$ cat config.mk
export PLATFORM = asap7
export DESIGN_NAME = pipelined_control_unit
export DESIGN_NICKNAME = d
export VERILOG_FILES = /design/src/rtl/pipelined_control_unit.sv
export SDC_FILE = /design/constraint.sdc
export NUM_CORES = 1
export LEC_CHECK = 0
export BUFFER_PORTS_ARGS = -buffer_cell BUFx2_ASAP7_75t_R
export CORE_MARGIN = 1
export CORE_UTILIZATION = 48
export CORNER = TC
export CTS_BUF_LIST = BUFx4_ASAP7_75t_R
export CTS_CLUSTER_SIZE = 28
export DETAILED_ROUTE_END_ITERATION = 7
export HOLD_SLACK_MARGIN = 3.0
export MAX_ROUTING_LAYER = M5
export PLACE_DENSITY = 0.79
export SYNTH_ARGS = -nofsm -noshare
export SYNTH_HDL_FRONTEND = slang
export SYNTH_SLANG_ARGS = --single-unit
$ cat constraint.sdc
# times in ps, capacitances in fF
create_clock -name clk -period 260 [get_ports clk]
set_clock_uncertainty 15 [all_clocks]
set_input_delay 26 -clock clk [delete_from_list [all_inputs] [get_ports clk]]
set_output_delay 26 -clock clk [all_outputs]
set_load 5 [all_outputs]
$ cat src/rtl/pipelined_control_unit.sv
// pipelined_control_unit: RV32I decoder carrying per-instruction control through D/E, E/M and M/W, resolving branches in E.
module pipelined_control_unit #(
  parameter int REG_ADDR_W = 5,
  parameter bit X0_WR_SUPPRESS = 1'b1
) (
  input  logic                  clk,
  input  logic                  rst_n,
  input  logic [31:0]           instr_d,
  input  logic                  stall_d,
  input  logic                  zero_e,
  input  logic                  lt_e,
  input  logic                  ltu_e,
  output logic [2:0]            imm_src_d,
  output logic                  illegal_d,
  output logic [3:0]            alu_control_e,
  output logic                  alu_src_a_e,
  output logic                  alu_src_b_e,
  output logic [1:0]            pc_src_e,
  output logic                  flush_e,
  output logic [REG_ADDR_W-1:0] rd_e,
  output logic [REG_ADDR_W-1:0] rd_m,
  output logic [REG_ADDR_W-1:0] rd_w,
  output logic                  mem_wr_en_m,
  output logic                  mem_rd_en_m,
  output logic [2:0]            mem_size_m,
  output logic                  reg_wr_en_m,
  output logic                  reg_wr_en_w,
  output logic [1:0]            result_src_w
);
  localparam int NREG = 1 << REG_ADDR_W;
  typedef struct packed {
    logic                  valid;
    logic                  reg_wr_en;
    logic [1:0]            result_src;
    logic                  mem_wr_en;
    logic                  mem_rd_en;
    logic [2:0]            mem_size;
    logic [3:0]            alu_control;
    logic                  alu_src_a;
    logic                  alu_src_b;
    logic                  branch;
    logic                  jal;
    logic                  jalr;
    logic [2:0]            funct3;
    logic [REG_ADDR_W-1:0] rd;
  } de_t;
  typedef struct packed {
    logic                  valid;
    logic                  reg_wr_en;
    logic [1:0]            result_src;
    logic                  mem_wr_en;
    logic                  mem_rd_en;
    logic [2:0]            mem_size;
    logic [REG_ADDR_W-1:0] rd;
  } em_t;
  typedef struct packed {
    logic                  valid;
    logic                  reg_wr_en;
    logic [1:0]            result_src;
    logic [REG_ADDR_W-1:0] rd;
  } mw_t;
  logic [6:0] opcode, funct7;
  logic [2:0] funct3;
  logic [4:0] rd_f, rs1_f, rs2_f;
  logic is_r, is_i, is_ld, is_st, is_br, is_jal, is_jalr, is_lui, is_auipc;
  logic has_rd, has_rs1, has_rs2, r_bad, sh_bad, br_bad, reg_bad, alt;
  logic [3:0] f3_alu;
  logic cond, taken;
  de_t dec, de;
  em_t em;
  mw_t mw;
  assign opcode   = instr_d[6:0];
  assign funct3   = instr_d[14:12];
  assign funct7   = instr_d[31:25];
  assign rd_f     = instr_d[11:7];
  assign rs1_f    = instr_d[19:15];
  assign rs2_f    = instr_d[24:20];
  assign is_r     = opcode == 7'b0110011;
  assign is_i     = opcode == 7'b0010011;
  assign is_ld    = opcode == 7'b0000011;
  assign is_st    = opcode == 7'b0100011;
  assign is_br    = opcode == 7'b1100011;
  assign is_jal   = opcode == 7'b1101111;
  assign is_jalr  = opcode == 7'b1100111;
  assign is_lui   = opcode == 7'b0110111;
  assign is_auipc = opcode == 7'b0010111;
  assign has_rd   = is_r | is_i | is_ld | is_jal | is_jalr | is_lui | is_auipc;
  assign has_rs1  = is_r | is_i | is_ld | is_st | is_br | is_jalr;
  assign has_rs2  = is_r | is_st | is_br;
  // Register fields beyond the architectural file (RV32E) are undecodable.
  assign reg_bad  = (has_rd && int'(rd_f) >= NREG) || (has_rs1 && int'(rs1_f) >= NREG) ||
                    (has_rs2 && int'(rs2_f) >= NREG);
  assign r_bad    = is_r && (((funct7 & ~7'h20) != 7'h00) || (funct7[5] && funct3 != 3'd0 && funct3 != 3'd5));
  assign sh_bad   = is_i && ((funct3 == 3'd1 && funct7 != 7'h00) ||
                    (funct3 == 3'd5 && funct7 != 7'h00 && funct7 != 7'h20));
  assign br_bad   = is_br && funct3[2:1] == 2'b01;
  assign illegal_d = !(has_rd | is_st | is_br) | r_bad | sh_bad | br_bad | reg_bad;
  assign alt = is_r ? funct7[5] : (funct3 == 3'd5 && funct7[5]);
  always_comb begin
    f3_alu = 4'd0;
    case (funct3)
      3'd0: f3_alu = alt ? 4'd1 : 4'd0;
      3'd1: f3_alu = 4'd7;
      3'd2: f3_alu = 4'd5;
      3'd3: f3_alu = 4'd6;
      3'd4: f3_alu = 4'd4;
      3'd5: f3_alu = alt ? 4'd9 : 4'd8;
      3'd6: f3_alu = 4'd3;
      default: f3_alu = 4'd2;
    endcase
  end
  always_comb begin
    dec = '0;
    imm_src_d = 3'b000;
    if (!illegal_d) begin
      imm_src_d = is_st ? 3'b001 : is_br ? 3'b010 : is_jal ? 3'b011 : (is_lui | is_auipc) ? 3'b100 : 3'b000;
      dec.valid       = 1'b1;
      dec.reg_wr_en   = has_rd && !(X0_WR_SUPPRESS && rd_f == 5'd0);
      dec.result_src  = is_ld ? 2'b01 : (is_jal | is_jalr) ? 2'b10 : 2'b00;
      dec.mem_wr_en   = is_st;
      dec.mem_rd_en   = is_ld;
      dec.mem_size    = (is_ld | is_st) ? funct3 : 3'd0;
      dec.alu_control = (is_r | is_i) ? f3_alu : is_br ? 4'd1 : is_lui ? 4'd10 : 4'd0;
      dec.alu_src_a   = is_jal | is_auipc;
      dec.alu_src_b   = !(is_r | is_br);
      dec.branch      = is_br;
      dec.jal         = is_jal;
      dec.jalr        = is_jalr;
      dec.funct3      = funct3;
      dec.rd          = has_rd ? rd_f[REG_ADDR_W-1:0] : '0;
    end
  end
  // funct3[2:1] picks the flag, funct3[0] inverts it.
  assign cond  = de.funct3[2] ? (de.funct3[1] ? ltu_e : lt_e) : zero_e;
  assign taken = de.branch & (cond ^ de.funct3[0]);
  assign pc_src_e = !de.valid ? 2'b00 : de.jalr ? 2'b10 : (de.jal | taken) ? 2'b01 : 2'b00;
  assign flush_e  = pc_src_e != 2'b00;
  always_ff @(posedge clk) begin
    if (!rst_n) begin
      de <= '0;
      em <= '0;
      mw <= '0;
    end else begin
      de <= (flush_e || stall_d) ? '0 : dec;
      em <= '{valid: de.valid, reg_wr_en: de.reg_wr_en, result_src: de.result_src,
              mem_wr_en: de.mem_wr_en, mem_rd_en: de.mem_rd_en, mem_size: de.mem_size, rd: de.rd};
      mw <= '{valid: em.valid, reg_wr_en: em.reg_wr_en, result_src: em.result_src, rd: em.rd};
    end
  end
  assign alu_control_e = de.alu_control;
  assign alu_src_a_e   = de.alu_src_a;
  assign alu_src_b_e   = de.alu_src_b;
  assign rd_e          = de.rd;
  assign mem_wr_en_m   = em.valid & em.mem_wr_en;
  assign mem_rd_en_m   = em.valid & em.mem_rd_en;
  assign mem_size_m    = em.mem_size;
  assign reg_wr_en_m   = em.valid & em.reg_wr_en;
  assign rd_m          = em.rd;
  assign reg_wr_en_w   = mw.valid & mw.reg_wr_en;
  assign result_src_w  = mw.result_src;
  assign rd_w          = mw.rd;
endmodule

==> impl_metrics.tcl, run 1 <==
set metrics [dict create \
    status "complete, but fails checks" \
    violations "negative setup slack" \
    leakage_nw 42.25 \
    tightestPinTransition_ps 60.38 \
    dr.pass1.iters 3 \
    min-delay-start "instr_d[5]" \
    drive_gt1_share_pct 53.31 \
    cpMaxStageDelayCell "DFFHQNx1" \
    start_util_pct 50.05 \
    irDropWorstVdd_uv 3709 \
    crit_required_ps 219 \
    vias_per_cell 5.508 \
    worstHoldPathType "input pin to flip-flop" \
    clock_sinks 47 \
    arrival_ps 283 \
    cp_max_fo 2 \
    slew_viol_final 0 \
    ys.warnings.count 1 \
    yosys.area_share.simple_pct 28.44 \
    timing.final.ws_setup_ps -64.26 \
    clkSlewWorstSetupHoldPaths_ps 30 \
    grt_pass1_wl_um 866 \
    yosysUniqueCellTypes 25 \
    async_reset_ff_share_pct 0 \
    max_stage_delay_ps 57 \
    cts-buffers-inserted 5 \
    setup_violations 28 \
    grt_pass1_vias 2047 \
    period_minus_slack_ps 324.3 \
    drt_wl_total_um 524 \
    clkLatencyLatePin_ps 58 \
    grt_setup_unrepaired "true" \
    layout.nets 369 \
    synth_comb_area_leader "simple AND/OR/NAND/NOR gates" \
    portBuffers 64 \
    cp_top_family "compound AO/OA/AOI/OAI gates" \
    rows 28 \
    place_hpwl_um 374.9 \
    die_y_um 9.829 \
    overflow 0 \
    syn-num-nets 281 \
    maxCapViolations 0 \
    track_usage_pct 8.960 \
    place_ws_ps -32.13 \
    crit_chain "AND2x2 > AO21x1 > XOR2x1 > OA211x2 > AO21x2 > INVx5 > BUFx6f" \
    end_kind "primary output" \
    path_buf_inv 2 \
    power_density_nw_per_um2 9210 \
    reg2reg_from "de[6]" \
    fmax_mhz 3084 \
    synth_seq_area_share_pct 46.58 \
    areaGrowthSynthToFinish_pct 38.90 \
    clockBufferDepth 2 \
    critPathLaunchType "flip-flop" \
    design.die.area_um2 96.61 \
    root_buffer "BUFx4" \
    drc_errors 0 \
    dr.first_iter.drc_count 78 \
    startpoint "de[6]" \
    die_w_um 9.829 \
    vias 2137 \
    final_cell_mix "BUFx2, INVx1, DFFHQNx1" \
    synth_flop_cell "DFFHQNx1" \
    cts_tree "built" \
    htree_levels 2 \
    worstSetupPathType "flip-flop to primary output" \
    ios 75 \
    slew-limit-headroom_pct 81.13 \
    gp_congestion 0.5260 \
    synth_xor_area_share_pct 1.685 \
    grt_max_degree 23 \
    fin_util_pct 69.52 \
    drtAntennaViolNets 0 \
    fin_tns_setup_ps -1011 \
    synth_area_um2 29.42 \
    synth-seq-cells 47 \
    whs_ps 5.254 \
    core_um2 58.79 \
    detail_route.wl_per_cell_um 1.351 \
    syn_avg_cell_area_um2 0.1211 \
    antenna-diode-count 0 \
    fin_crit_sh_pct 124.7 \
    synth_fa_ha_area_share_pct 0 \
    synth-compound-area-share_pct 6.888 \
    hold_violations 0 \
    final_common_cell "BUFx2" \
    postSynthCellCount 243 \
]
==> path summary, 6_finish.rpt <==
kind | end | slack (ps) | cells past startpoint
worst max-delay path | flush_e | -64 | 7
worst min-delay path | de[21] | 5 | 4
worst max register to register | rd_e[2] | -41 | 9
worst min register to register | mem_size_m[0] | 41 | 2
==> final cells by class <==
type,count,area (um^2)
repair buffers,114,10.00
inverters,52,2.347
well taps,56,1.633
flip-flops and latches,47,13.71
fillers,285,17.92
clock inverters,3,0.5540
clock buffers,5,0.5103
multi-input cells,111,12.12
==> metrics by stage <==
step / power [mW] / cells / cell area, um^2
floorplan: 0.2402 / 243 / 29.80
global placement: 0.2571 / 354 / 35.62
detailed placement: 0.2574 / 354 / 35.62
CTS: 0.3750 / 386 / 40.36
global route: 0.3853 / 388 / 40.87
finish: 0.3764 / 388 / 40.87
==> flip-flops by register name, summed over array words and instances, names as in the netlist <==
register	flops
alu_control_e	4
alu_src_a_e	1
alu_src_b_e	1
de	14
em	5
mem_size_m	3
mw	2
rd_e	5
rd_m	5
rd_w	5
result_src_w	2
==> per-layer routing <==
metal	GRT usage (%)	vias up	share of wire, %	wire, um
M2	14.14	1058	37	194
M1	-	925	-	-
M6	-	0	0	0
M3	13.81	123	48	253
M7	-	-	0	0
M5	3.946	0	7.1	37
M4	1.789	31	7.3	38
==> power by group <==
group | internal (mW) | total, mW | switching, mW
clock | 0.0434 | 0.121 | 0.0779
sequential | 0.213 | 0.213 | 0.000231
combinational | 0.0229 | 0.0420 | 0.0191
total | 0.279 | 0.376 | 0.0972
==> what timing repair did <==
action | in CTS | in global routing
pin swaps | 16 | 6
hold buffers | 15 | 0
setup buffers | 8 | 3
endpoints found under the hold margin | 28 | 0
cloned | 1 | 0
gates resized for setup | 31 | 11
endpoints found under the setup margin | 21 | 29
==> kinds of logic (layout without fill, tap and decap cells) <==
family | after synthesis | in the layout
AO/OA/AOI/OAI | 20 | 20
XOR/XNOR | 3 | 3
buffers and inverters | 85 | 174
flip-flops | 47 | 47
AND/OR/NAND/NOR | 88 | 88
==> synthesized netlist by cell type, types with 4 or more instances <==
library cell  instances  area (um^2)
BUFx2                31        2.260
NOR2x1                7       0.6124
OA21x2                5       0.5103
AND5x1                8       0.9331
AND4x1                9       0.9185
AO21x1                8       0.6998
AND4x2                6       0.6998
DFFHQNx1             47        13.71
AND2x2               27        2.362
INVx1                52        2.274
OR3x1                 4       0.3499
NAND2x1               5       0.4374
AND3x1               16        1.400
==> worst min-delay path, cell delays in order <==
cell and delay (ps):
BUFx2 19, BUFx3 19, AND4x1 16, AND3x1 15
Power figures use the tool's default switching activity.
==> run 2: changes to the inputs <==
- PLACE_DENSITY: 0.79 -> not set
- PLACE_DENSITY_LB_ADDON: not set -> 0.25
==> impl_metrics.tcl, run 2 (same netlist as run 1, synthesis figures left out) <==
set metrics [dict create \
    status "complete, but fails checks" \
    violations "negative setup slack" \
    clkLatencyLatePin_ps 57 \
    vias_per_cell 5.435 \
    ios 75 \
    portBuffers 64 \
    largest_reg_flops 14 \
    timing.final.ws_setup_ps -63.26 \
    multi_input_area_um2 11.77 \
    place_ws_ps -27.63 \
    crit_required_ps 219 \
    drc_errors 0 \
    final_common_cell "BUFx2" \
    fin_crit_sh_pct 124.3 \
    regArea_um2 13.71 \
    core_um2 58.79 \
    fmax_mhz 3093 \
    end_kind "primary output" \
    dr.first_iter.drc_count 43 \
    grt_pass1_vias 1935 \
    slew-limit-headroom_pct 82.54 \
    final.fill_count 309 \
    top_register "de" \
    power_density_nw_per_um2 9120 \
    maxCapViolations 0 \
    vias 2098 \
    cp_top_family "compound AO/OA/AOI/OAI gates" \
    slew_viol_final 0 \
    design.die.area_um2 96.61 \
    path_buf_inv 2 \
    root_buffer "BUFx4" \
    crit_chain "AND2x2 > AO21x1 > XOR2x1 > OA211x2 > AO21x2 > INVx5 > BUFx6f" \
    drtAntennaViolNets 0 \
    period_minus_slack_ps 323.3 \
    htree_levels 2 \
    critPathLaunchType "flip-flop" \
    whs_ps 3.499 \
    setup_violations 27 \
    die_y_um 9.829 \
    track_usage_pct 7.991 \
    grt_max_degree 23 \
    rows 28 \
    cts_tree "built" \
    drive_gt1_share_pct 52.73 \
    max_stage_delay_ps 56 \
    drt_wl_total_um 502 \
    place_hpwl_um 386.2 \
    hold_violations 0 \
    cpMaxStageDelayCell "DFFHQNx1" \
    cp_max_fo 3 \
    clkSlewWorstSetupHoldPaths_ps 27 \
    start_util_pct 50.05 \
    grt_setup_unrepaired "true" \
    leakage_nw 40.65 \
    irDropWorstVdd_uv 3318 \
    die_w_um 9.829 \
    areaGrowthSynthToFinish_pct 35.14 \
    grt_pass1_wl_um 776 \
    worstSetupPathType "flip-flop to primary output" \
    clockBufferDepth 2 \
    tightestPinTransition_ps 55.86 \
    detail_route.wl_per_cell_um 1.301 \
    clock_sinks 47 \
    arrival_ps 282 \
    cts-buffers-inserted 5 \
    antenna-diode-count 0 \
    final_cell_mix "BUFx2, INVx1, DFFHQNx1" \
    overflow 0 \
    layout.nets 367 \
    dr.pass1.iters 2 \
    gp_congestion 0.5394 \
    worstHoldPathType "input pin to flip-flop" \
]
## run 2: cell count changes in the layout (fill, tap and decap cells not counted)
cell / delta
INVx1: -1
AND5x1: +2
CKINVDCx6p67: -1
BUFx4f: +1
BUFx6f: -3
INVx2: +1
BUFx12f: -1
INVx6: -1
BUFx2: -3
INVx3: +2
AND5x2: -2
BUFx3: +4
## run 2: power by group
group          switching [mW]  internal [mW]
registers            0.000228          0.213
logic                  0.0187         0.0225
clock network          0.0681         0.0400
## run 2: metrics by stage
stage	utilization [%]	instance area [um^2]	power (mW)	std cells	setup TNS (ps)
final	67.63	39.76	0.3626	386	-980.4
after global routing	67.63	39.76	0.3717	386	-1138
after CTS	64.73	38.05	0.3625	380	-744.2
after detailed placement	60.74	35.71	0.2573	355	-432.2
after global placement	60.74	35.71	0.2572	355	-416.3
after floorplan	-	29.80	0.2402	243	-6.117
## run 2: metal layers
metal | global-route usage, % | routed length (um) | vias up
M2 | 12.01 | 191 | 1040
M6 | - | 0 | 0
M4 | 2.164 | 33 | 27
M3 | 12.78 | 251 | 111
M7 | - | 0 | -
M5 | 2.992 | 26 | 0
M1 | - | - | 920
## run 2: timing repair
action / in CTS / in global routing
resized for setup: 15 / 22
setup endpoints to repair: 23 / 28
setup buffers: 2 / 4
cloned: 0 / 2
pin swaps: 5 / 12
hold buffers: 15 / 0
endpoints found under the hold margin: 14 / 0
## run 2: area by class of cell
cell class / instances / area share, %
multi-input combinational: 111 / 29.59
inverter: 52 / 5.941
sequential: 47 / 34.47
clock buffer: 5 / 1.283
tap: 56 / 4.107
clock inverter: 3 / 0.5867
timing repair buffer: 112 / 24.02
## run 2: worst paths after layout
path | start | to | slack, ps | cells after the start
setup / recovery | de[6] | flush_e | -63 | 7
hold / removal | rst_n | rd_w[0] | 3 | 3
setup reg to reg | de[6] | rd_e[1] | -45 | 9
hold reg to reg | de[21] | em[9] | 42 | 2
## run 2: worst min-delay path, delay by kind of cell
| kind | cells | cell delay [ps] |
|---|---|---|
| AND/OR/NAND/NOR | 1 | 25 |
| buffers and inverters | 2 | 42 |
